==> src/rtl/axil_pkg.sv <==
// Shared constants and types for the AXI-Lite interconnect.
package axil_pkg;

    localparam int NUMBER_MASTER = 4;

    typedef enum logic [1:0] {
        IDLE = 2'd0,
        DATA = 2'd1,
        RESP = 2'd2
    } axil_wr_arb_state_t;

endpackage

==> src/rtl/axil_rr_pick.sv <==
// Combinational round-robin picker: finds the first request at or after
// ptr+1, wrapping modulo N. Shared by the read and write arbiters.
module axil_rr_pick #(
    parameter int N = 4,
    parameter int W = (N > 1) ? $clog2(N) : 1
) (
    input  logic [N-1:0] req,
    input  logic [W-1:0] ptr,
    output logic         valid,
    output logic [W-1:0] idx,
    output logic [N-1:0] onehot
);

    logic [W-1:0] start;
    logic [W-1:0] cand [N];
    logic [N-1:0] hit;

    // The explicit compare against N-1 keeps the wrap correct for non-power-of-two N.
    assign start = (ptr == W'(N - 1)) ? '0 : ptr + 1'b1;

    for (genvar gi = 0; gi < N; gi++) begin : g_cand
        logic [W:0] sum;
        assign sum        = {1'b0, start} + (W + 1)'(gi);
        assign cand[gi]   = (sum > (W + 1)'(N - 1)) ? W'(sum - (W + 1)'(N)) : sum[W-1:0];
        assign hit[gi]    = req[cand[gi]];
    end

    // Lowest search offset with a request wins.
    always_comb begin
        valid = 1'b0;
        idx   = '0;
        for (int k = N - 1; k >= 0; k--) begin
            if (hit[k]) begin
                valid = 1'b1;
                idx   = cand[k];
            end
        end
    end

    assign onehot = valid ? (N'(1) << idx) : '0;

endmodule

==> src/rtl/axil_arbiter_rr_wr.sv <==
// Per-slave write-channel round-robin arbiter. Grants one master, then
// holds the grant through the AW, W and B handshakes of that path.
module axil_arbiter_rr_wr #(
    parameter int NUMBER_MASTER = axil_pkg::NUMBER_MASTER,
    parameter int W = (NUMBER_MASTER > 1) ? $clog2(NUMBER_MASTER) : 1
) (
    input  logic                     aclk,
    input  logic                     areset,
    input  logic [NUMBER_MASTER-1:0] req_wr,
    output logic [NUMBER_MASTER-1:0] grant_wr,
    output logic [W-1:0]             grant_idx,
    output logic                     busy,
    input  logic                     s_awvalid,
    input  logic                     s_awready,
    input  logic                     s_wvalid,
    input  logic                     s_wready,
    input  logic                     s_bvalid,
    input  logic                     s_bready
);

    import axil_pkg::*;

    axil_wr_arb_state_t     state_reg;
    logic                   aw_done_reg;
    logic                   w_done_reg;
    logic [W-1:0]           rr_ptr_reg;

    logic                   pick_valid;
    logic [W-1:0]           pick_idx;
    logic [NUMBER_MASTER-1:0] pick_onehot;

    logic aw_hs, w_hs, b_hs;
    logic aw_now, w_now;

    assign aw_hs  = s_awvalid & s_awready;
    assign w_hs   = s_wvalid  & s_wready;
    assign b_hs   = s_bvalid  & s_bready;
    assign aw_now = aw_done_reg | aw_hs;
    assign w_now  = w_done_reg  | w_hs;

    axil_rr_pick #(
        .N (NUMBER_MASTER),
        .W (W)
    ) u_pick (
        .req    (req_wr),
        .ptr    (rr_ptr_reg),
        .valid  (pick_valid),
        .idx    (pick_idx),
        .onehot (pick_onehot)
    );

    // FSM, handshake flags, round-robin pointer and grant registers.
    always_ff @(posedge aclk) begin
        if (areset) begin
            state_reg   <= IDLE;
            grant_wr    <= '0;
            grant_idx   <= '0;
            busy        <= 1'b0;
            aw_done_reg <= 1'b0;
            w_done_reg  <= 1'b0;
            rr_ptr_reg  <= W'(NUMBER_MASTER - 1);
        end else begin
            case (state_reg)
                IDLE: begin
                    if (pick_valid) begin
                        grant_wr  <= pick_onehot;
                        grant_idx <= pick_idx;
                        busy      <= 1'b1;
                        state_reg <= DATA;
                    end
                end
                DATA: begin
                    aw_done_reg <= aw_now;
                    w_done_reg  <= w_now;
                    if (aw_now && w_now) begin
                        state_reg <= RESP;
                    end
                end
                RESP: begin
                    if (b_hs) begin
                        state_reg   <= IDLE;
                        grant_wr    <= '0;
                        grant_idx   <= '0;
                        busy        <= 1'b0;
                        aw_done_reg <= 1'b0;
                        w_done_reg  <= 1'b0;
                        rr_ptr_reg  <= grant_idx;
                    end
                end
                default: begin
                    state_reg <= IDLE;
                end
            endcase
        end
    end

endmodule
==> config.mk <==
export PLATFORM = asap7
export DESIGN_NAME = axil_arbiter_rr_wr
export DESIGN_NICKNAME = d
export VERILOG_FILES = /design/src/rtl/axil_pkg.sv /design/src/rtl/axil_rr_pick.sv /design/src/rtl/axil_arbiter_rr_wr.sv
export SDC_FILE = /design/constraint.sdc
export NUM_CORES = 1
export LEC_CHECK = 0
export BUFFER_PORTS_ARGS = -buffer_cell BUFx4_ASAP7_75t_R
export CAP_MARGIN = 20
export CELL_PAD_IN_SITES_DETAIL_PLACEMENT = 1
export CELL_PAD_IN_SITES_GLOBAL_PLACEMENT = 2
export CORE_MARGIN = 1.2
export CORE_UTILIZATION = 35
export CORNER = WC
export CTS_CLUSTER_SIZE = 20
export DETAILED_ROUTE_END_ITERATION = 12
export PLACE_DENSITY = 0.88
export SYNTH_ARGS = -nofsm -noshare
export SYNTH_HDL_FRONTEND = slang
export SYNTH_SLANG_ARGS = --single-unit
==> constraint.sdc <==
# times in ps, capacitances in fF
create_clock -name aclk -period 630 [get_ports aclk]
set_clock_uncertainty 10 [all_clocks]
set_input_delay 126 -clock aclk [delete_from_list [all_inputs] [get_ports aclk]]
set_output_delay 126 -clock aclk [all_outputs]
set_load 1 [all_outputs]
### Yosys cells after proc, flatten, opt, wreduce, memory -nomap -nowiden

Cells that the tools add are included.

* bits in registers: 13
* input bits: 12
* bits in writable memories: 0
* bits in latches: 0
* ROM bits: 0
* output and inout bits: 7
* memories kept: 0
* word-level logic and storage cells: 78

* $add $sub $neg: 8
* $lt $le $gt $ge: 8
* equal/unequal tests: 6
* reduce and logical (&&, ||, !) cells: 8
* multipliers: 0
* bitwise logic cells: 5
* shifts and indexed selects: 1
* multiplexer cells: 35
* divide/modulo/power cells: 0

Operators with widths (count)
* $mux 2: 13
* $lt 2x3->1 const B: 4
* $mux 1: 10
* $gt 3x2->1 const B: 3
* $bmux 1 s2: 4
* $mux 4: 2
* $pmux 4 s2: 1
* $sub 2x1->2 const B: 4
* $add 2x2->3 const B: 2
* $pmux 1 s2: 3
* $pmux 2 s3: 1
* $reduce_and 3->1: 2
* $eq 2x2->1 const B: 2
* $ne 2x2->1 const B: 2
* $pmux 2 s2: 1
* $reduce_and 2->1: 2
* $reduce_bool 2->1: 2
* $shl 1x2->4 const A: 1
* $add 2x1->3 const B: 1
* $and 1x1->1: 3
* $add 2x1->2 const B: 1
* $eq 2x1->1 const B: 1
* $gt 2x2->1 const B: 1
* $logic_not 2->1: 1
* other kinds (3): 4

### Depth between registers and ports, before layout

Gate-level depths: netlist of run 1.

* depth in word-level cells: 14
* mapped depth: 5
* gate-level depth less buffers: 4

### Hierarchy

From an unflattened synthesis of run 1, not the netlist that was laid out.

* cells, all modules: 104
* area, all modules: 13.151 um2

By module, submodules not included
* axil_arbiter_rr_wr: times used 1, area each 9.506 um2, cells each 68
* axil_rr_pick: times used 1, area each 3.645 um2, cells each 36

### Worst setup path after synthesis of run 1

OpenSTA, ideal clock, no wires.

* kind: input to register
* start: input req_wr[2]
* end: register grant_wr[0]
* arrival time: 347.5 ps
* stages: 5
* library setup time: 8.2 ps
* required time: 611.8 ps
* slack: 264.3 ps
* path through: OR4x1 -> NAND3x2 -> NOR3x1 -> AO32x1 -> BUFx3

* cells in the longest elaborated chain, start to end: 9
* elaborated cells on any way between the ends: 21
* classes of those cells: eq/ne (1); shift (1); mux (18); reduce/logical (1)

Ends and longest elaborated chain
* start, declared: RTL line axil_arbiter_rr_wr.sv:9 `input logic [NUMBER_MASTER-1:0] req_wr,`
* $bmux 1 s2: RTL line axil_rr_pick.sv:25 `assign hit[gi] = req[cand[gi]];`
* $mux 1 (not written as such): RTL line axil_rr_pick.sv:25
* $mux 2 (4 in series): RTL line axil_rr_pick.sv:33 `if (hit[k]) begin`
* $shl 1x2->4: RTL line axil_rr_pick.sv:40 `assign onehot = valid ? (N'(1) << idx) : '0;`
* $mux 4: RTL line axil_arbiter_rr_wr.sv:65 `if (pick_valid) begin`
* $pmux 4 s2: RTL line axil_arbiter_rr_wr.sv:63 `case (state_reg)`
* end signal, assigned: RTL line axil_arbiter_rr_wr.sv:66 `grant_wr <= pick_onehot;`
* end, declared: RTL line axil_arbiter_rr_wr.sv:10 `output logic [NUMBER_MASTER-1:0] grant_wr,`

Parallel ways exist; a longest one is shown, timed or not. The select of a mux whose other input is x is not followed.
A chain may end at the register's enable or synchronous reset.

### Worst setup path after layout of run 1

* start: register grant_idx[0]
* end: output grant_idx[0]

RTL lines
* start, declared: RTL line axil_arbiter_rr_wr.sv:11 `output logic [W-1:0] grant_idx,`
* start signal, assigned: RTL line axil_arbiter_rr_wr.sv:67 `grant_idx <= pick_idx;`

No word-level cell between the ends.

==> flow_summary.json, run 1 <==
{
  "numCtsBuffers": 3,
  "maxSlewViolCount": 0,
  "grt_max_degree": 11,
  "drive_gt1_share_pct": 32.4,
  "fin_area_sq_um": 13.3,
  "reg2reg_slack_ps": 287,
  "finalHoldViolations": 0,
  "row_count": 19,
  "rsz0062_at_grt": "no",
  "cp_top_family": "flip-flops",
  "hold_end": "aw_done_reg",
  "p_leak_nw": 156,
  "start_util_pct": 37.9,
  "end_kind": "output port",
  "rr_worst_depth": 4,
  "hold_class": "in -> reg",
  "grt_pass1_vias": 789,
  "synth_cells": 87,
  "synth-simple-area-share_pct": 29.9,
  "wl_per_cell_microns": 1.40,
  "nets": 115,
  "cp.required_ps": 494,
  "syn_avg_cell_area_sq_um": 0.122,
  "routed_via_density": 5.69,
  "whs_path_depth": 2,
  "regMostFlops": "grant_wr",
  "crit_path_start_kind": "flop",
  "overflow": 0,
  "gp_congestion": 0.448,
  "cts_setup_buffers": 0,
  "synth_compound_area_share_pct": 22.7,
  "wirelength_microns": 196,
  "worst_pin_slew_ps": 105,
  "worst-path-stages": 2,
  "worst_slew_margin_rel_pct": 67.3,
  "synthXorXnorAreaFrac_pct": 0,
  "timing.rr.start": "state_reg[0]",
  "cpPeakStageDelay_ps": 97,
  "r2r-end": "grant_idx[1]",
  "crit_buf_inv": 2,
  "crit_arrival_ps": 220,
  "post-route-util_pct": 47.4,
  "fillers": 184,
  "die_y_microns": 7.91,
  "synthTopCellsByArea": "DFFHQNx1, INVx1, NAND2x1, AO32x1, NOR2x1",
  "syn_area_sq_um": 10.6,
  "synth_comb_area_leader": "simple AND/OR/NAND/NOR gates",
  "drt_first_pass_iters": 2,
  "track_usage_pct": 4.48,
  "finalNonFillerCells": 140,
  "final_antenna_net_count": 0,
  "cts_root_buf": "BUFx2",
  "run_status": "completed",
  "yosysTopAreaCell": "DFFHQNx1",
  "synthAdderAreaFrac_pct": 0,
  "p_per_area_nw_per_um2": 3160,
  "cts_tree": "done",
  "syn-num-nets": 99,
  "final_cell_mix": "BUFx4, INVx1, DFFHQNx1",
  "dp_hpwl_microns": 160,
  "ir_worst_vdd_mv": 1.15,
  "largest_reg_flops": 4,
  "path_class": "reg -> out",
  "layout_commonest_cell": "BUFx4",
  "critPathMaxFanout": 3,
  "fin_crit_ps": 356,
  "antenna_cells": 0,
  "path_cells": "INVx1 > BUFx4",
  "yosysSeqAreaShare_pct": 35.7,
  "hold_start": "areset",
  "ys_seq_elements": 13,
  "netlist.area_leader.share_pct": 35.7,
  "setup_viol": 0,
  "placedCellCount": 136,
  "cts_resized": 0,
  "synthToLayoutAreaGrowth_pct": 25.0,
  "drc": 0,
  "ys_types": 22,
  "cts_hold_buf": 0,
  "cpMaxStageDelayCell": "DFFHQNx1",
  "finalSetupTns_ps": 0,
  "placed_area_sq_um": 13.0,
  "ios": 19,
  "period_share_pct": 56.5,
  "portBuffers": 18,
  "grt_pass1_wl_microns": 340,
  "clock_path_buffers": 2,
  "fmax_mhz": 2810,
  "maxCapViolations": 0,
  "yosys_warnings": 1,
  "path_clk_slew_ps": 37,
  "cts.sinks": 13,
  "htree_levels": 1,
  "die-width_microns": 7.91,
  "vias": 797,
  "clkLatencyLatePin_ps": 62,
  "dieArea_sq_um": 62.5,
  "drt_iter0_markers": 27,
  "core_sq_um": 28.0,
  "cp-startpoint": "grant_idx[0]"
}
==> stage by stage <==
step / total power [mW] / hold WS (ps) / setup slack (ps)
6_report: 0.0419 / 90.2 / 274
5_1_grt: 0.0438 / 87.4 / 257
4_1_cts: 0.0422 / 89.3 / 270
3_5_place_dp: 0.0314 / 95.3 / 225
3_3_place_gp: 0.0313 / 93.8 / 228
2_1_floorplan: 0.0284 / 91.8 / 264
==> routing by layer <==
layer / vias up / wire length [microns] / track usage, %
M1: 323 / - / -
M2: 413 / 75 / 9.78
M3: 46 / 90 / 7.86
M4: 15 / 18 / 2.05
M5: 0 / 11 / 2.45
M6: 0 / 0 / 0
M7: - / 0 / 0
==> worst max-delay path by stage <==
stage | to | slack [ps]
floorplan | grant_wr[0] | 264
global placement | grant_idx[1] | 228
detailed placement | grant_idx[1] | 225
CTS | grant_idx[1] | 270
global route | grant_idx[0] | 257
finish | grant_idx[0] | 274
==> where the power goes <==
part | internal [mW] | switching [mW]
Combinational | 0.00487 | 0.00403
Clock | 0.00501 | 0.00631
Sequential | 0.0205 | 0.000952
==> worst reg2reg max path, stage by stage (launching register included) <==
cell and delay, ps:
DFFHQNx1 120, INVx1 45, OR3x1 71, AND3x1 53
OA21x2 31
==> cells by family after synthesis <==
group,Yosys count
and+or+nand+nor,31
buffers and inverters,22
AOI/OAI and AO/OA,21
DFF,13
==> synthesized netlist by cell type <==
library cell / number
AO21x1: 5
DFFHQNx1: 13
AO221x1: 2
OAI22x1: 1
NOR3x1: 3
BUFx3: 5
AND3x1: 4
INVx1: 15
OR3x1: 2
OR2x2: 1
NAND3x2: 1
OR4x1: 1
OA211x2: 1
NAND2x1: 7
OA222x2: 1
AOI21x1: 3
NOR2x1: 6
AO32x1: 5
AND2x2: 4
OA21x2: 3
AND4x1: 2
BUFx2: 2
==> area by class of cell <==
class,count,area (sq um),share of cell area (%)
clock buffers,4,0.292,2.20
well taps,38,1.11,8.35
multi-input cells,52,5.58,42.1
repair buffers,18,1.84,13.8
inverters,15,0.656,4.95
flip-flops and latches,13,3.79,28.6
Power figures use the tool's default switching activity.
==> run 2: changes to the inputs <==
Settings changed: CORE_UTILIZATION 35 to 29, PLACE_DENSITY 0.88 to 0.79.
Clock period 630 ps to 320 ps, I/O delays scaled along.
==> run 2 against run 1 <==
Net effect: cell count grew 11%; die area grew 14%; worst hold slack lost 72 ps; register-to-register slack lost 280 ps; core utilization shrank 5.6 points; first-iteration DRC count shrank 11%; clock power grew 92%; combinational power grew 120%; design area grew 7.1%.
==> flow_summary.json, run 2 (synthesized netlist as in run 1, its figures left out) <==
{
  "finalNonFillerCells": 155,
  "path_class": "reg -> reg",
  "cts_hold_buf": 0,
  "wl_m2_microns": 91,
  "rr_worst_depth": 4,
  "p_per_area_nw_per_um2": 5880,
  "p_leak_nw": 171,
  "overflow": 0,
  "cp.required_ps": 354,
  "setup_viol": 0,
  "maxCapViolations": 0,
  "dieArea_sq_um": 71.4,
  "dr_wl_m3_microns": 95,
  "final_antenna_net_count": 0,
  "cts.sinks": 13,
  "worst_slew_margin_rel_pct": 74.6,
  "seq_area_sq_um": 3.79,
  "numCtsBuffers": 3,
  "grt_max_degree": 8,
  "worst_pin_slew_ps": 81.3,
  "synthToLayoutAreaGrowth_pct": 33.9,
  "finalSetupTns_ps": 0,
  "critPathMaxFanout": 5,
  "htree_levels": 1,
  "die-width_microns": 8.45,
  "drive_gt1_share_pct": 38.9,
  "drt_first_pass_iters": 2,
  "die_y_microns": 8.45,
  "gp_congestion": 0.474,
  "portBuffers": 18,
  "grt_pass1_vias": 835,
  "fin_ws_ps": 1.94,
  "antenna_cells": 0,
  "fillers": 225,
  "layout_commonest_cell": "BUFx4",
  "clkLatencyLatePin_ps": 60,
  "fmax_mhz": 3140,
  "row_count": 21,
  "start_util_pct": 31.2,
  "path_cells": "AO21x1 > OA222x2 > AND3x1 > AO32x1",
  "vias": 813,
  "end_kind": "flop",
  "clock_path_buffers": 2,
  "crit_arrival_ps": 352,
  "routed_via_density": 5.25,
  "wl_per_cell_microns": 1.35,
  "track_usage_pct": 4.05,
  "finalHoldViolations": 0,
  "dp_hpwl_microns": 174,
  "crit_path_start_kind": "flop",
  "period_share_pct": 99.4,
  "maxSlewViolCount": 0,
  "largest_reg_flops": 4,
  "run_status": "completed",
  "wl_m4_microns": 13,
  "post-route-util_pct": 41.8,
  "drc": 0,
  "grt_pass1_wl_microns": 364,
  "placedCellCount": 150,
  "cp-startpoint": "rr_ptr_reg[0]",
  "ios": 19,
  "multi_input_area_sq_um": 5.58,
  "pre_cts_slack_ps": -20.2,
  "rsz0062_at_grt": "yes",
  "reg2reg_slack_ps": 2,
  "regMostFlops": "grant_wr",
  "cts_root_buf": "BUFx2",
  "path_clk_slew_ps": 36,
  "core_sq_um": 34.0,
  "fin_crit_ps": 318,
  "crit_path_end": "grant_wr[3]",
  "cpPeakStageDelay_ps": 111,
  "cts_resized": 0,
  "cts_tree": "done",
  "timing.rr.start": "rr_ptr_reg[0]",
  "r2r-end": "grant_wr[3]",
  "drt_iter0_markers": 24,
  "wirelength_microns": 210,
  "hold_class": "in -> reg",
  "ir_worst_vdd_mv": 1.48,
  "final_cell_mix": "BUFx4, INVx1, DFFHQNx1, BUFx2, NAND2x1",
  "cpMaxStageDelayCell": "DFFHQNx1",
  "nets": 126
}
## run 2: changes by cell type in the layout (fill, tap and decap cells not counted)
cell / change
BUFx3: +2
BUFx2: +9
## run 2: layer usage
metal	part of all wire (%)	GRT usage, %
M2	43	8.81
M3	45	7.57
M4	6.2	1.43
M5	5.2	2.12
M6	0	0
M7	0	0
## run 2: power breakdown
group	switching (mW)	internal [mW]
Clock	0.0118	0.00985
Combinational	0.00883	0.0110
Sequential	0.00145	0.0405
Total	0.0221	0.0613
## run 2: worst min-delay path by stage
stage                          from           to  slack, ps  cells after the start
after CTS                    areset  aw_done_reg         19                      2
after detailed placement     areset  aw_done_reg         91                      2
after global placement       areset  aw_done_reg         90                      2
after global routing         areset  aw_done_reg         17                      2
final                        areset  aw_done_reg         19                      2
after floorplan           s_awvalid  aw_done_reg         83                      2
## run 2: final cells by class
type,count,area share (%)
multi-input combinational,52,39.3
sequential,13,26.7
timing repair buffer,29,18.8
tap,42,8.62
inverter,15,4.62
clock buffer,4,2.05
## run 2: critical path, delay by kind of cell (launching register included)
family / cells / cell delay (ps)
and+or+nand+nor: 1 / 44
DFF: 1 / 111
AOI/OAI and AO/OA: 3 / 137
## run 2: repair_timing
item                       in CTS  in global routing
setup endpoints to repair       0                  2
setup buffers                   0                  1
hold endpoints to repair        0                  0
## run 2: per-stage QoR
step,hold slack [ps],instance area [sq um],power (mW)
finish,18.6,14.2,0.0835
global placement,90.3,13.8,0.0633
CTS,19.5,14.1,0.0841
floorplan,82.7,10.6,0.0559
detailed placement,90.6,13.8,0.0635
global route,17.4,14.2,0.0867
